==> src/rtl/mux8_pkg.sv <==
// Shared constants and types for the registered 8:1 data selector.
package mux8_pkg;

  localparam int unsigned NUM_IN        = 8;
  localparam int unsigned SEL_W         = 3;
  localparam int unsigned DEFAULT_WIDTH = 16;

  typedef logic [DEFAULT_WIDTH-1:0] data_t;

endpackage : mux8_pkg

==> src/rtl/mux8_onehot_dec.sv <==
// 3-bit select code to 8-bit one-hot enable vector for the AND-OR select path.
module mux8_onehot_dec
  import mux8_pkg::*;
(
  input  logic [SEL_W-1:0]  sel,
  output logic [NUM_IN-1:0] onehot
);

  always_comb begin
    onehot      = '0;
    onehot[sel] = 1'b1;
  end

endmodule : mux8_onehot_dec

==> src/rtl/mux8.sv <==
// Registered 8:1 selector with valid flag; defining MUX8_PARITY_EN adds the
// registered even-parity output out_par.
module mux8
  import mux8_pkg::*;
#(
  parameter int unsigned WIDTH = DEFAULT_WIDTH
) (
  input  logic             clk,
  input  logic             rst_n,
  input  logic [SEL_W-1:0] sel,
  input  logic             in_valid,
  input  logic [WIDTH-1:0] in0,
  input  logic [WIDTH-1:0] in1,
  input  logic [WIDTH-1:0] in2,
  input  logic [WIDTH-1:0] in3,
  input  logic [WIDTH-1:0] in4,
  input  logic [WIDTH-1:0] in5,
  input  logic [WIDTH-1:0] in6,
  input  logic [WIDTH-1:0] in7,
  output logic [WIDTH-1:0] out,
  output logic             out_valid
`ifdef MUX8_PARITY_EN
  ,
  output logic             out_par
`endif
);

  logic [NUM_IN-1:0] sel_onehot;
  logic [WIDTH-1:0]  in_arr [NUM_IN];
  logic [WIDTH-1:0]  sel_data;

  assign in_arr[0] = in0;
  assign in_arr[1] = in1;
  assign in_arr[2] = in2;
  assign in_arr[3] = in3;
  assign in_arr[4] = in4;
  assign in_arr[5] = in5;
  assign in_arr[6] = in6;
  assign in_arr[7] = in7;

  mux8_onehot_dec u_dec (
    .sel    (sel),
    .onehot (sel_onehot)
  );

  // Exactly one enable is hot, so OR-ing the gated inputs yields in[sel].
  always_comb begin
    sel_data = '0;
    for (int i = 0; i < NUM_IN; i++) begin
      sel_data = sel_data | (in_arr[i] & {WIDTH{sel_onehot[i]}});
    end
  end

  always_ff @(posedge clk or negedge rst_n) begin
    if (!rst_n) begin
      out       <= '0;
      out_valid <= 1'b0;
    end else begin
      out_valid <= in_valid;
      if (in_valid) begin
        out <= sel_data;
      end
    end
  end

`ifdef MUX8_PARITY_EN
  always_ff @(posedge clk or negedge rst_n) begin
    if (!rst_n) begin
      out_par <= 1'b0;
    end else if (in_valid) begin
      out_par <= ^sel_data;
    end
  end
`endif

endmodule : mux8

==> config.mk <==
export PLATFORM = ihp-sg13g2
export DESIGN_NAME = mux8
export DESIGN_NICKNAME = d
export VERILOG_FILES = /design/src/rtl/mux8_pkg.sv /design/src/rtl/mux8_onehot_dec.sv /design/src/rtl/mux8.sv
export SDC_FILE = /design/constraint.sdc
export NUM_CORES = 1
export LEC_CHECK = 0
export BUFFER_PORTS_ARGS = -buffer_cell sg13g2_buf_4
export CORE_MARGIN = 20
export CORE_UTILIZATION = 45
export CTS_CLUSTER_DIAMETER = 50
export CTS_CLUSTER_SIZE = 6
export DETAILED_ROUTE_END_ITERATION = 12
export PLACE_DENSITY = 0.8
export SLEW_MARGIN = 20
export SYNTH_ARGS = -nofsm -noshare
export SYNTH_HDL_FRONTEND = slang
export SYNTH_SLANG_ARGS = --single-unit
==> constraint.sdc <==
create_clock -name clk -period 1 [get_ports clk]
set_input_delay 0.1 -clock clk [delete_from_list [all_inputs] [get_ports clk]]
set_output_delay 0.1 -clock clk [all_outputs]
set_load 0.01 [all_outputs]
==> ihp-sg13g2_excerpts/config.mk <==
# Some lines of ihp-sg13g2/config.mk
# A value set with ?= is a default, which the design's own settings replace.
export DONT_USE_CELLS += \
sg13g2_lgcp_1 \
sg13g2_sighold \
sg13g2_slgcp_1 \
sg13g2_dfrbp_2
export CORE_MARGIN ?= 17.5
export PLACE_DENSITY ?= 0.65
export MIN_ROUTING_LAYER    ?= Metal2
export MAX_ROUTING_LAYER    ?= Metal5
==> ihp-sg13g2_excerpts/tech.lef <==
# Some lines of ihp-sg13g2/lef/sg13g2_tech.lef
LAYER Metal2
  TYPE ROUTING ;
  DIRECTION VERTICAL ;
  PITCH 0.48 ;
  WIDTH 0.20 ;
END Metal2
LAYER Metal3
  TYPE ROUTING ;
  DIRECTION HORIZONTAL ;
  PITCH 0.42 ;
  WIDTH 0.20 ;
END Metal3
LAYER Metal4
  TYPE ROUTING ;
  DIRECTION VERTICAL ;
  PITCH 0.48 ;
  WIDTH 0.20 ;
END Metal4
LAYER Metal5
  TYPE ROUTING ;
  DIRECTION HORIZONTAL ;
  PITCH 0.42 ;
  WIDTH 0.20 ;
END Metal5
# Some lines of ihp-sg13g2/lef/sg13g2_stdcell.lef
SITE CoreSite
  CLASS CORE ;
  SIZE 0.48 BY 3.78 ;
END CoreSite
==> ihp-sg13g2_excerpts/setRC.tcl <==
# Some lines of ihp-sg13g2/setRC.tcl
# kohm/um and pF/um, for estimates until the routed wires are extracted.
set_layer_rc -layer Metal2 -resistance 2.53519E-03 -capacitance 1.69121E-04
set_layer_rc -layer Metal3 -resistance 1.54329E-03 -capacitance 1.82832E-04
set_layer_rc -layer Metal4 -resistance 6.31424E-04 -capacitance 1.66454E-04
set_layer_rc -layer Metal5 -resistance 6.84051E-04 -capacitance 8.57431E-05
set_wire_rc -signal -resistance 2.07259E-03 -capacitance 1.73072E-04
set_wire_rc -clock -resistance 2.48603E-03 -capacitance 1.44812E-04
==> ihp-sg13g2_excerpts/cells.lib <==
/* Excerpt of the cell library that the flow read, with its values unchanged. Cells: for some kinds
   of gate, the type with the most instances after synthesis of the first run. It also covers part
   of the worst setup path after layout of the first run. Delay tables are given for some arcs of
   that path, cut to the rows and columns near its slews and loads. Further tables are examples,
   with their first few index points only. Everything else is left out. */
/* ihp-sg13g2/lib/sg13g2_stdcell_typ_1p20V_25C.lib */
library (sg13g2_stdcell_typ_1p20V_25C) {
  delay_model : table_lookup;
  capacitive_load_unit (1,pf);
  leakage_power_unit : "1pW";
  time_unit : "1ns";
  voltage_unit : "1V";
  nom_temperature : 25;
  nom_voltage : 1.2;
  operating_conditions (sg13g2_stdcell_typ_1p20V_25C) {
    process : 1;
    temperature : 25;
    voltage : 1.2;
  }
  power_lut_template (POWER_7x7ds1) {
    variable_1 : input_transition_time;
    variable_2 : total_output_net_capacitance;
  }
  lu_table_template (TIMING_DELAY_7x7ds1) {
    variable_1 : input_net_transition;
    variable_2 : total_output_net_capacitance;
  }
  power_lut_template (passive_POWER_7x1ds1) {
    variable_1 : input_transition_time;
  }
  cell (sg13g2_a21oi_1) {
    area : 9.072;
    pin (Y) {
      direction : "output";
      function : "!((A1*A2)+B1)";
      timing () {
        related_pin : "A1";
        timing_sense : negative_unate;
        timing_type : combinational;
        cell_rise (TIMING_DELAY_7x7ds1) {
          index_1 ("0.0186, 0.0966");
          index_2 ("0.001, 0.0234, 0.039");
          values ( \
            "0.0469102, 0.178703, 0.268736", \
            "0.0726478, 0.211162, 0.301619" \
          );
        }
      }
    }
    pin (A1) {
      direction : "input";
      capacitance : 0.00301392;
    }
    pin (A2) {
      direction : "input";
      capacitance : 0.00304949;
    }
    pin (B1) {
      direction : "input";
      capacitance : 0.00287829;
    }
  }
  cell (sg13g2_a22oi_1) {
    area : 10.8486;
    cell_leakage_power : 138.865;
    pin (Y) {
      direction : "output";
      function : "!((A1*A2)+(B1*B2))";
    }
    pin (A1) {
      direction : "input";
      capacitance : 0.00310361;
    }
    pin (A2) {
      direction : "input";
      capacitance : 0.00309569;
    }
    pin (B1) {
      direction : "input";
      capacitance : 0.00303787;
    }
    pin (B2) {
      direction : "input";
      capacitance : 0.00301539;
    }
  }
  cell (sg13g2_buf_2) {
    area : 9.072;
    pin (X) {
      direction : "output";
      function : "A";
      timing () {
        related_pin : "A";
        timing_sense : positive_unate;
        timing_type : combinational;
        cell_rise (TIMING_DELAY_7x7ds1) {
          index_1 ("0.0186, 0.0966");
          index_2 ("0.001, 0.0468");
          values ( \
            "0.0560683, 0.126202", \
            "0.0935084, 0.164723" \
          );
        }
      }
    }
    pin (A) {
      direction : "input";
      capacitance : 0.00261926;
    }
  }
  cell (sg13g2_dfrbpq_1) {
    area : 48.9888;
    cell_leakage_power : 510.516;
    pin (Q) {
      direction : "output";
      function : "IQ";
    }
    pin (CLK) {
      direction : "input";
      capacitance : 0.00276968;
      internal_power () {
        rise_power (passive_POWER_7x1ds1) {
          index_1 ("0.0186, 0.0966, 0.174");
          values ( \
            "0.0110468, 0.0106605, 0.0106869" \
          );
        }
      }
    }
    pin (D) {
      direction : "input";
      capacitance : 0.00141962;
    }
    pin (RESET_B) {
      direction : "input";
      capacitance : 0.00508666;
    }
    ff (IQ,IQN) {
      clear : "RESET_B'";
      clocked_on : "CLK";
      next_state : "D";
    }
  }
  cell (sg13g2_mux2_1) {
    area : 18.144;
    cell_leakage_power : 246.339;
    pin (X) {
      direction : "output";
      function : "(!S*A0)+(S*A1)";
      internal_power () {
        related_pin : "S";
        rise_power (POWER_7x7ds1) {
          index_1 ("0.0186, 0.0966");
          index_2 ("0.001, 0.0234, 0.039");
          values ( \
            "0.00907677, 0.00945737, 0.00948487", \
            "0.00898543, 0.00934673, 0.00940513" \
          );
        }
      }
    }
    pin (A0) {
      direction : "input";
      capacitance : 0.00278055;
    }
    pin (A1) {
      direction : "input";
      capacitance : 0.00288461;
    }
    pin (S) {
      direction : "input";
      capacitance : 0.00505031;
    }
  }
  cell (sg13g2_nand3b_1) {
    area : 12.7008;
    pin (Y) {
      direction : "output";
      function : "!(!A_N*B*C)";
      timing () {
        related_pin : "C";
        timing_sense : negative_unate;
        timing_type : combinational;
        cell_fall (TIMING_DELAY_7x7ds1) {
          index_1 ("0.0186, 0.0966");
          index_2 ("0.001, 0.0234");
          values ( \
            "0.0602347, 0.196311", \
            "0.0852217, 0.226951" \
          );
        }
      }
    }
    pin (A_N) {
      direction : "input";
      capacitance : 0.00222256;
    }
    pin (B) {
      direction : "input";
      capacitance : 0.00297309;
    }
    pin (C) {
      direction : "input";
      capacitance : 0.00298984;
    }
  }
  cell (sg13g2_nor2_1) {
    area : 7.2576;
    pin (Y) {
      direction : "output";
      function : "!(A+B)";
      timing () {
        related_pin : "B";
        timing_sense : negative_unate;
        timing_type : combinational;
        cell_fall (TIMING_DELAY_7x7ds1) {
          index_1 ("0.0186, 0.0966");
          index_2 ("0.001, 0.0234, 0.039");
          values ( \
            "0.0219387, 0.0737406, 0.108211", \
            "0.0431965, 0.119781, 0.157191" \
          );
        }
      }
    }
    pin (A) {
      direction : "input";
      capacitance : 0.00304068;
    }
    pin (B) {
      direction : "input";
      capacitance : 0.00291906;
    }
  }
}
-- Word level (Yosys, flattened, before mapping)
Cells that the tools add are included.
Widths: inputs -> output; s select.
- flip-flop bits (word level): 17
- output and inout bits: 17
- logic and storage cells: 22
- $lt $le $gt $ge: 2
- muxes and demuxes: 2
- bitwise gates (word level): 15
- reductions and logical operators: 1
- operators with widths (operator ; number):
    $and 16x16->16 ; 8
    $or 16x16->16 ; 7
    $lt 3x4->1 const B ; 1
    $demux 1 s3 ; 1
    $ge 3x1->1 const B ; 1
    $logic_and 1x1->1 ; 1
    $mux 1 ; 1

-- Depth between registers and ports, before layout
Gate-level depths: netlist of the first run.
- word-level depth: 12
- gate-level depth with buffers: 7
- depth with buffers taken out: 4

-- Modules after synthesis
From an unflattened synthesis of the first run, not the netlist that was laid out.
- cell total of the unflattened synthesis: 140
- area, all modules: 2563.1 µm²
- by module, submodules not included (module ; instances ; cells each ; area each (µm²)):
    mux8 ; 1 ; 128 ; 2461.5
    mux8_onehot_dec ; 1 ; 12 ; 101.6

-- Least setup slack after synthesis of the first run
OpenSTA, ideal clock, no wires.
- kind: input port to flip-flop
- start: in sel[0]
- end: reg out[11]
- arrival time: 646 ps
- required time: 878 ps
- slack: 232 ps
- stages: 6
- path buffers: 2
- cells stage by stage: buf_16 > buf_16 > nor2b_1 > a221oi_1 > o21ai_1 > mux2_1
- word-level cells in the longest chain between the ends: 12
- elaborated cells between the ends (all ways): 20
- those cells by class: order compare (2); mux (2); bitwise (15); reduce/logical (1)
- RTL lines (element ; line ; source):
    start: declaration ; mux8.sv:10 ; input logic [SEL_W-1:0] sel,
    $lt 3x4->1 (not written as such) / $ge 3x1->1 (equally long branches) ; mux8_onehot_dec.sv:11 ; onehot[sel] = 1'b1;
    $logic_and 1x1->1 (not written as such) ; mux8_onehot_dec.sv:11 ;
    $mux 1 (not written as such) ; mux8_onehot_dec.sv:11 ;
    $demux 1 s3 * ; mux8_onehot_dec.sv:11 ;
    $and 16x16->16 ; mux8.sv:50 ; sel_data = sel_data | (in_arr[i] & {WIDTH{sel_onehot[i]}});
    $or 16x16->16 (6 in a row) ; mux8.sv:50 ;
    $or 16x16->16 * ; mux8.sv:50 ;
    end signal: assignment ; mux8.sv:61 ; out <= sel_data;
    end: declaration ; mux8.sv:20 ; output logic [WIDTH-1:0] out,
Mark *: on every way between the ends. The rest lies on a longest branch, timed or not.
A chain may end at the register's enable or synchronous reset.

-- Worst setup path after layout of the first run
- start: in sel[2]
- end: reg out[5]
The elaborated chain is that of the path after synthesis.

-- The excerpt's cells in the synthesized netlist of the first run
- cells by type (library cell ; number ; area of all instances (µm²)):
    mux2_1 ; 28 ; 508.0
    a22oi_1 ; 25 ; 271.2
    dfrbpq_1 ; 17 ; 832.8
    a21oi_1 ; 17 ; 154.2
    nand3b_1 ; 10 ; 127.0
    nor2_1 ; 6 ; 43.5
    buf_2 ; 4 ; 36.3
    types not in the excerpt (21) ; 110 ; 1422.5
    all cells ; 217 ; 3395.6

-- Cell delays on the worst setup path of the routed design of the first run
Extracted parasitics: loads include the wires, and delays are computed at the effective capacitance, not at the whole load.
- kind: input port to flip-flop
- input arrival: 0.1000 ns
- arc by arc (library cell ; arc ; transitions ; wire delay to the input (ns) ; input slew (ns) ; load (pF) ; arc delay (ns) ; arrival at the output (ns)):
    buf_4 ; A->X ; rise->rise ; 0.0001 ; 0.0001 ; 0.0385 ; 0.0913 ; 0.1914
    buf_2 ; A->X ; rise->rise ; 0.0004 ; 0.0526 ; 0.0444 ; 0.1389 ; 0.3307
    buf_8 ; A->X ; rise->rise ; 0.0008 ; 0.0993 ; 0.0370 ; 0.1087 ; 0.4402
    buf_2 ; A->X ; rise->rise ; 0.0004 ; 0.0341 ; 0.0329 ; 0.1122 ; 0.5528
    nand3b_1 ; C->Y ; rise->fall ; 0.0005 ; 0.0763 ; 0.0066 ; 0.1140 ; 0.6673
    a21oi_1 ; A1->Y ; fall->rise ; 0.0001 ; 0.0816 ; 0.0038 ; 0.0850 ; 0.7523
    nor2_1 ; B->Y ; rise->fall ; 0.0000 ; 0.0618 ; 0.0036 ; 0.0413 ; 0.7937
    a22oi_1 ; B2->Y ; fall->rise ; 0.0000 ; 0.0347 ; 0.0022 ; 0.0619 ; 0.8556
- arrival time: 0.8556 ns
- required time: 1.0575 ns
- slack: 0.2019 ns

==> impl_metrics.json, run 1 <==
{
  "clkPwrFrac_pct": 16.7,
  "stdcell_count": 393,
  "maxCapViolCount": 0,
  "combPwrFrac_pct": 37.2,
  "clk_pin_slew_ns": 0.04,
  "wl_metal4_um": 313,
  "die_area_um2": 16100,
  "fin_util_pct": 79.0,
  "rsz0062_at_grt": "false",
  "cp.arrival_ns": 0.86,
  "fillerInstances": 313,
  "finalCriticalPeriod_ns": 0.798,
  "drt_pass1_iterations": 6,
  "cts_tree": "built",
  "synth-xor-area-share_pct": 0,
  "muxShareOfSynthArea_pct": 18.3,
  "endpoint_kind": "flop",
  "synth_nets": 351,
  "drv_slew": 0,
  "post-cts-setup-buffers": 0,
  "irDropWorstVdd_mv": 4.29,
  "leakage_nw": 153,
  "final_common_cell": "buf_4",
  "vias_per_cell": 5.74,
  "startpoint_type": "input port",
  "synthSimpleGateAreaFrac_pct": 16.4,
  "finalSetupViolCount": 0,
  "max-slew-margin-rel_pct": 90.8,
  "netlist_area_um2": 3400,
  "metal3_length_um": 4980,
  "die_width_um": 127,
  "drive_gt1_share_pct": 44.8,
  "reg2reg_to": "out[2]$_DFFE_PN0P_",
  "seq_area_frac_synth_pct": 24.5,
  "r2r_start": "out[2]$_DFFE_PN0P_",
  "outcome": "finished clean",
  "worstHoldEndpoint": "out_valid$_DFF_PN0_",
  "synth-compound-area-share_pct": 25.4,
  "cts_max_level": 2,
  "grt_pass1_vias": 2356,
  "core_area_um2": 7190,
  "antenna_found_initial": 0,
  "grt_overflow_total": 0,
  "start_util_pct": 47.3,
  "drt_iter0_markers": 102,
  "cp.required_ns": 1.06,
  "drv_fanout": 0,
  "num_rows": 22,
  "port_buffers": 150,
  "fin_setup_tns_ns": 0,
  "cp_max_fo": 8,
  "route.detailed.drc": 0,
  "critPathKind": "in -> reg",
  "netSwitchingPower_mw": 0.494,
  "ctsHoldBuffers": 0,
  "hold_class": "in -> reg",
  "grt_max_degree": 9,
  "layout_common_cells": "buf_4 (155), mux2_1 (28), a22oi_1 (25), buf_1 (22), inv_1 (20)",
  "p_int_mw": 1.73,
  "hold_viol": 0,
  "vias": 2255,
  "nWellTaps": 0,
  "fmax_mhz": 1250,
  "syn_to_final_growth_pct": 67.1,
  "nets": 526,
  "worst_pin_slew_ns": 0.231,
  "place_inst": 385,
  "yosys_register_bits": 17,
  "grt_util_all_layers_pct": 9.90,
  "cts_buffer_depth": 2,
  "power_mw": 2.22,
  "cts_root_buf": "buf_4",
  "synthDistinctLibCells": 28,
  "die_h_um": 127,
  "holdCritStartpoint": "in_valid",
  "cts.sinks": 17,
  "wl_metal2_um": 6370,
  "cts_resized": 0,
  "synth_comb_area_leader": "compound AO/OA/AOI/OAI gates",
  "pwr-share-seq_pct": 46.1,
  "wl_per_cell_um": 29.7,
  "dp.final_hpwl_um": 10500,
  "hold_ws_ns": 0.0146,
  "drtAntennaViolNets": 0,
  "yosysWarningCount": 1,
  "r2r_cells": 2,
  "avgSynthCellArea_um2": 15.7,
  "boundaryPins": 151,
  "finalCritPeriodShare_pct": 79.8,
  "tritoncts.num_buffers": 5,
  "clock_latency_ns": 0.19,
  "insertedDiodeCount": 0,
  "grt_pass1_wl_um": 17300,
  "drt-total-wl_um": 11700,
  "swShare_pct": 22.2,
  "hold_depth": 1,
  "skew_ns": 0,
  "power.density_nw_per_um2": 392,
  "synthCells": 217,
  "ys.flop_type": "dfrbpq_1",
  "globalplace.congestion": 0.566,
  "ff2ff_setup_slack_ns": 0.54
}
[cells in the mapped netlist, types with 6 or more instances]
master    count  share of area (%)
and2_1        6                1.6
a21o_1       12                4.5
nand2_1       7                1.5
nand3b_1     10                3.7
a22oi_1      25                8.0
mux2_1       28                 15
nor2_1        6                1.3
nand2b_1      8                2.1
inv_1        17                2.7
dfrbpq_1     17                 25
a221oi_1     19                8.1
a21oi_1      17                4.5
nor2b_1       6                1.6
[registers in the layout (all words and copies together), names as in the netlist]
| register | flops |
|---|---|
| out_valid | 1 |
| out | 16 |
[through the flow]
step | instance area (µm²) | setup WS, ns
6_report | 5680 | 0.202
5_1_grt | 5680 | 0.130
4_1_cts | 5680 | 0.199
3_5_place_dp | 5590 | 0.00425
3_3_place_gp | 5590 | 0.0402
2_1_floorplan | 3400 | 0.232
[worst max-delay path: stages]
cell	delay, ns
buf_4	0.09
buf_2	0.14
buf_8	0.11
buf_2	0.11
nand3b_1	0.11
a21oi_1	0.08
nor2_1	0.04
a22oi_1	0.06
[cells by family (layout without fill, tap and decap cells)]
| family | count (synthesis) | after routing |
|---|---|---|
| simple gates | 57 | 57 |
| compound gates | 74 | 74 |
| buf+inv | 38 | 214 |
| flops | 17 | 17 |
| mux | 31 | 31 |
[routing by layer]
layer,vias to the layer above,global-route usage (%),part of all wire [%]
Metal2,1030,26.2,55
Metal1,1181,-,-
Metal5,-,0,0
Metal3,44,14.9,43
Metal4,0,0,2.7
[area by class of cell]
cell class | count | area, µm² | share of cell area, %
multi-input combinational | 162 | 2040 | 36.0
sequential | 17 | 833 | 14.7
timing repair buffer | 188 | 2610 | 46.0
inverter | 18 | 99.8 | 1.76
clock buffer | 5 | 72.6 | 1.28
clock inverter | 3 | 16.3 | 0.288
[power groups by stage]
stage | sequential [mW] | combinational [mW] | clock (mW)
after floorplan | 1.04 | 0.349 | 0
after CTS | 1.02 | 0.831 | 0.374
after global placement | 1.03 | 0.818 | 0
after global routing | 1.03 | 0.886 | 0.404
final | 1.02 | 0.827 | 0.371
after detailed placement | 1.03 | 0.828 | 0
[worst max-delay path by stage]
stage                                endpoint  slack [ns]   start
after CTS                  out[5]$_DFFE_PN0P_        0.20  sel[2]
after detailed placement   out[5]$_DFFE_PN0P_       0.004  sel[2]
after global routing       out[8]$_DFFE_PN0P_        0.13  sel[2]
final                      out[5]$_DFFE_PN0P_        0.20  sel[2]
after floorplan           out[11]$_DFFE_PN0P_        0.23  sel[0]
after global placement     out[5]$_DFFE_PN0P_        0.04  sel[2]
No activity file was read; power rests on OpenSTA's default activity.
==> run 2: changes to the inputs <==
==> constraint.sdc (replaced) <==
create_clock -name clk -period 0.8 [get_ports clk]
set_input_delay 0.08 -clock clk [delete_from_list [all_inputs] [get_ports clk]]
set_output_delay 0.08 -clock clk [all_outputs]
set_load 0.01 [all_outputs]
==> run 2 against run 1 <==
Utilization up 1.8 points. Sequential share of layout area down 0.33 points. Clock power up 26%. Setup slack worse by 0.14 ns. Flip-flop and latch count unchanged. Non-clock buffer count up 14. Routed wire length up 2.5%. Power up 26%. Die area unchanged. Critical path type unchanged.
==> impl_metrics.json, run 2 (synthesized netlist as in run 1, its figures left out) <==
{
  "core_area_um2": 7190,
  "drt_pass1_iterations": 4,
  "finalCritPeriodShare_pct": 92.6,
  "num_rows": 22,
  "grt_pass1_vias": 2382,
  "grt_max_degree": 9,
  "metal4_usage_pct": 0.208,
  "drt-total-wl_um": 12000,
  "max-slew-margin-rel_pct": 93.6,
  "hold_viol": 0,
  "dp.final_hpwl_um": 10600,
  "wl_metal4_um": 391,
  "irDropWorstVdd_mv": 6.86,
  "largest_reg_flops": 16,
  "cts_root_buf": "buf_4",
  "maxCapViolCount": 0,
  "cts_max_level": 2,
  "top_usage_layer": "Metal2",
  "gr-usage-metal2_pct": 26.8,
  "drv_slew": 0,
  "leakage_nw": 146,
  "outcome": "finished clean",
  "cp.arrival_ns": 0.80,
  "wl_metal2_um": 6430,
  "multiInputGateArea_um2": 2040,
  "critPathKind": "in -> reg",
  "cts_resized": 0,
  "startpoint_type": "input port",
  "final_common_cell": "buf_4",
  "drtAntennaViolNets": 0,
  "syn_to_final_growth_pct": 70.9,
  "cts.sinks": 17,
  "die_h_um": 127,
  "insertedDiodeCount": 0,
  "grt_overflow_total": 0,
  "vias_per_cell": 5.63,
  "nets": 540,
  "vias": 2290,
  "clk_pin_slew_ns": 0.04,
  "setup_ws_ns": 0.0594,
  "grt_util_all_layers_pct": 10.2,
  "start_util_pct": 47.3,
  "grt_pass1_wl_um": 17400,
  "finalCriticalPeriod_ns": 0.741,
  "register_area_um2": 833,
  "fmax_mhz": 1350,
  "cts_tree": "built",
  "wl_per_cell_um": 29.4,
  "clock_latency_ns": 0.19,
  "post-cts-setup-buffers": 0,
  "drive_gt1_share_pct": 44.7,
  "layout_common_cells": "buf_4 (158), buf_1 (29), mux2_1 (28), a22oi_1 (25), inv_1 (20)",
  "reg_top3": "out: 16 flops, out_valid: 1 flops",
  "cp.required_ns": 0.86,
  "die_area_um2": 16100,
  "cts_buffer_depth": 2,
  "die_width_um": 127,
  "globalplace.congestion": 0.570,
  "place_ws_ns": -0.135,
  "cp_max_fo": 7,
  "rsz0062_at_grt": "false",
  "drv_fanout": 0,
  "hold_class": "in -> reg",
  "fin_setup_tns_ns": 0,
  "nWellTaps": 0,
  "antenna_found_initial": 0,
  "ctsHoldBuffers": 1,
  "tritoncts.num_buffers": 5,
  "skew_ns": 0,
  "route.detailed.drc": 0,
  "fillerInstances": 314,
  "endpoint_kind": "flop",
  "boundaryPins": 151,
  "metal3_length_um": 5130,
  "gr-usage-metal3_pct": 15.3,
  "finalSetupViolCount": 0,
  "worst_pin_slew_ns": 0.161,
  "drt_iter0_markers": 127,
  "port_buffers": 150,
  "power.density_nw_per_um2": 482,
  "regMostFlops": "out"
}
==> run 2: cell count changes in the layout (fill, tap and decap cells not counted) <==
cell,delta
buf_1,+7
buf_2,+5
buf_4,+3
buf_8,-3
buf_16,+1
dlygate4sd3_1,+1
==> run 2: cell type report <==
cell class                 instances  area share (%)
sequential                        17            14.3
clock buffer                       5            1.25
inverter                          18            1.72
multi-input combinational        162            35.2
timing repair buffer             202            47.2
clock inverter                     3           0.281
==> run 2: final timing paths <==
path                       cells past startpoint                   to                start  slack, ns
setup / recovery                               6   out[8]$_DFFE_PN0P_               sel[2]       0.06
hold / removal                                 2   out[6]$_DFFE_PN0P_             in_valid       0.06
setup reg to reg                               2  out[10]$_DFFE_PN0P_  out[10]$_DFFE_PN0P_       0.35
hold reg to reg                                2   out[6]$_DFFE_PN0P_   out[6]$_DFFE_PN0P_       0.30
max in group asynchronous                      2   out[2]$_DFFE_PN0P_                rst_n       0.54
min in group asynchronous                      1   out[4]$_DFFE_PN0P_                rst_n       0.07
==> run 2: report_power, final <==
part / switching [mW] / internal [mW] / total, mW
Combinational: 0.359 / 0.693 / 1.05
Sequential: 0.0383 / 1.24 / 1.28
Clock: 0.226 / 0.241 / 0.467
==> run 2: critical path, stage by stage <==
cell	delay [ns]
buf_4	0.08
buf_4	0.10
nor2b_2	0.19
a22oi_1	0.12
a21o_1	0.14
a22oi_1	0.08
==> run 2: per-layer routing <==
| metal | vias up | share of wire [%] |
|---|---|---|
| Metal5 | - | 0 |
| Metal3 | 47 | 43 |
| Metal4 | 0 | 3.3 |
| Metal2 | 1030 | 54 |
| Metal1 | 1213 | - |
==> run 2: stage by stage <==
| step | cells | hold WS, ns | power [mW] | utilization [%] | instance area [µm²] |
|---|---|---|---|---|---|
| floorplan | 217 | 0.112 | 1.74 | - | 3400 |
| global placement | 398 | 0.198 | 2.33 | 79.3 | 5700 |
| detailed placement | 398 | 0.199 | 2.34 | 79.3 | 5700 |
| CTS | 407 | 0.0481 | 2.83 | 80.8 | 5810 |
| global route | 407 | 0.0445 | 2.93 | 80.8 | 5810 |
| finish | 407 | 0.0608 | 2.80 | 80.8 | 5810 |
==> run 3: changes to the inputs <==
--- a/config.mk
+++ b/config.mk
@@ -6,12 +6,14 @@
 export NUM_CORES = 1
 export LEC_CHECK = 0
 export BUFFER_PORTS_ARGS = -buffer_cell sg13g2_buf_4
+export CORE_ASPECT_RATIO = 1.2
 export CORE_MARGIN = 20
 export CORE_UTILIZATION = 45
 export CTS_CLUSTER_DIAMETER = 50
 export CTS_CLUSTER_SIZE = 6
 export DETAILED_ROUTE_END_ITERATION = 12
 export PLACE_DENSITY = 0.8
+export SETUP_SLACK_MARGIN = 0.05
 export SLEW_MARGIN = 20
 export SYNTH_ARGS = -nofsm -noshare
 export SYNTH_HDL_FRONTEND = slang
==> run 3 against run 2 <==
Utilization rose by 2.1 points. Flip-flop and latch count stayed put. Routed wire length up 2.1%. Setup slack gained 0.0085 ns. Largest cell class unchanged. Critical path type unchanged.
==> impl_metrics.json, run 3 (synthesized netlist as in run 1, its figures left out) <==
{
  "cp.required_ns": 0.85,
  "hold_class": "in -> reg",
  "endpoint": "out[12]$_DFFE_PN0P_",
  "top_layer": "Metal4",
  "power.density_nw_per_um2": 476,
  "largest_reg_flops": 16,
  "dp.final_hpwl_um": 11000,
  "worstPathCellList": "buf_4 -> buf_2 -> buf_1 -> a221oi_1 -> a21o_1 -> a22oi_1",
  "wl_per_cell_um": 29.8,
  "insertedDiodeCount": 0,
  "endpoint_kind": "flop",
  "clock_latency_ns": 0.19,
  "fillerInstances": 274,
  "cp_max_fo": 8,
  "grt_util_all_layers_pct": 10.2,
  "vias": 2308,
  "grt_pass1_wl_um": 17600,
  "globalplace.congestion": 0.600,
  "cp_slowest_cell": "buf_1",
  "crit_cells": 6,
  "syn_to_final_growth_pct": 74.3,
  "metal3_length_um": 4940,
  "cp.arrival_ns": 0.78,
  "crit_buf_inv": 3,
  "wl_metal4_um": 380,
  "final_common_cell": "buf_4",
  "finalCriticalPeriod_ns": 0.732,
  "critPathMaxStageDelay_ns": 0.17,
  "hold_viol": 0,
  "tritoncts.num_buffers": 5,
  "cts_tree": "built",
  "boundaryPins": 151,
  "maxCapViolCount": 0,
  "irDropWorstVdd_mv": 4.41,
  "finalSetupViolCount": 0,
  "register_area_um2": 833,
  "max-slew-margin-rel_pct": 92.8,
  "leakage_nw": 146,
  "r2r_start": "out[10]$_DFFE_PN0P_",
  "outcome": "finished clean",
  "die_h_um": 135,
  "drt-total-wl_um": 12200,
  "nets": 543,
  "drt_pass1_iterations": 4,
  "drtAntennaViolNets": 0,
  "cts_root_buf": "buf_4",
  "skew_ns": 0,
  "nWellTaps": 0,
  "cts_max_level": 2,
  "fmax_mhz": 1370,
  "drt_iter0_markers": 154,
  "regMostFlops": "out",
  "core_area_um2": 7140,
  "reg_top3": "out: 16 flops, out_valid: 1 flops",
  "worst_pin_slew_ns": 0.180,
  "startpoint": "sel[0]",
  "vias_per_cell": 5.63,
  "layout_common_cells": "buf_4 (157), buf_1 (31), mux2_1 (28), a22oi_1 (25), inv_1 (20)",
  "die_area_um2": 16100,
  "grt_pass1_vias": 2411,
  "ff2ff_setup_slack_ns": 0.34,
  "port_buffers": 150,
  "drive_gt1_share_pct": 44.6,
  "startpoint_type": "input port",
  "critPathKind": "in -> reg",
  "fin_area_um2": 5920,
  "grt_overflow_total": 0,
  "wl_metal2_um": 6890,
  "reg2reg_to": "out[10]$_DFFE_PN0P_",
  "route.detailed.drc": 0,
  "antenna_found_initial": 0,
  "r2r_cells": 2,
  "placed_cell_area_um2": 5770,
  "drv_slew": 0,
  "grt_max_degree": 9,
  "clk_pin_slew_ns": 0.04,
  "fin_setup_tns_ns": 0,
  "start_util_pct": 47.6,
  "multiInputGateArea_um2": 2040,
  "critPathTopFamily": "buffers and inverters",
  "cts_buffer_depth": 2,
  "hold_ws_ns": 0.0560,
  "cts.sinks": 17,
  "drv_fanout": 0,
  "finalCritPeriodShare_pct": 91.5,
  "rsz0062_at_grt": "true",
  "die_width_um": 119,
  "num_rows": 24
}
-- run 3: cell count changes in the layout (fill, tap and decap cells not counted), sizes merged --
cell and delta:
buf +3
-- run 3: how the worst min path moves through the flow --
stage | start | end | slack, ns | cells after the start
final | in_valid | out[6]$_DFFE_PN0P_ | 0.06 | 2
after global routing | in_valid | out[6]$_DFFE_PN0P_ | 0.05 | 2
after CTS | in_valid | out[6]$_DFFE_PN0P_ | 0.05 | 2
after detailed placement | in_valid | out_valid$_DFF_PN0_ | 0.19 | 1
after global placement | in_valid | out_valid$_DFF_PN0_ | 0.19 | 1
after floorplan | in_valid | out_valid$_DFF_PN0_ | 0.11 | 0
-- run 3: layout make-up --
| cell class | instances | area share [%] |
|---|---|---|
| Clock buffer | 5 | 1.23 |
| Inverter | 18 | 1.69 |
| Sequential cell | 17 | 14.1 |
| Multi-Input combinational cell | 162 | 34.5 |
| Timing Repair Buffer | 205 | 48.3 |
| Clock inverter | 3 | 0.276 |
-- run 3: repair_timing --
action / 4_1_cts / 5_1_grt
endpoints found under the hold margin: 1 / 0
resized for setup: 0 / 4
hold buffers: 1 / 0
setup buffers: 0 / 2
endpoints found under the setup margin: 0 / 8
-- run 3: report_power, final --
group	internal, mW	switching, mW	total [mW]
clock network	0.241	0.210	0.451
logic	0.717	0.372	1.09
registers	1.24	0.0363	1.28
total	2.20	0.618	2.82
-- run 3: routing by layer --
| layer | vias to the layer above | global-route usage (%) |
|---|---|---|
| Metal4 | 0 | 0 |
| Metal2 | 1033 | 28.2 |
| Metal1 | 1221 | - |
| Metal3 | 54 | 14.6 |
| Metal5 | - | 0 |
-- run 3: through the flow --
stage / setup slack (ns) / instances / utilization [%] / total power, mW
3_5_place_dp: -0.122 / 399 / 80.8 / 2.36
2_1_floorplan: 0.0520 / 217 / - / 1.74
3_3_place_gp: -0.106 / 399 / 80.8 / 2.34
4_1_cts: 0.0750 / 408 / 82.2 / 2.82
6_report: 0.0680 / 410 / 82.9 / 2.82
5_1_grt: 0.0326 / 410 / 82.9 / 2.94
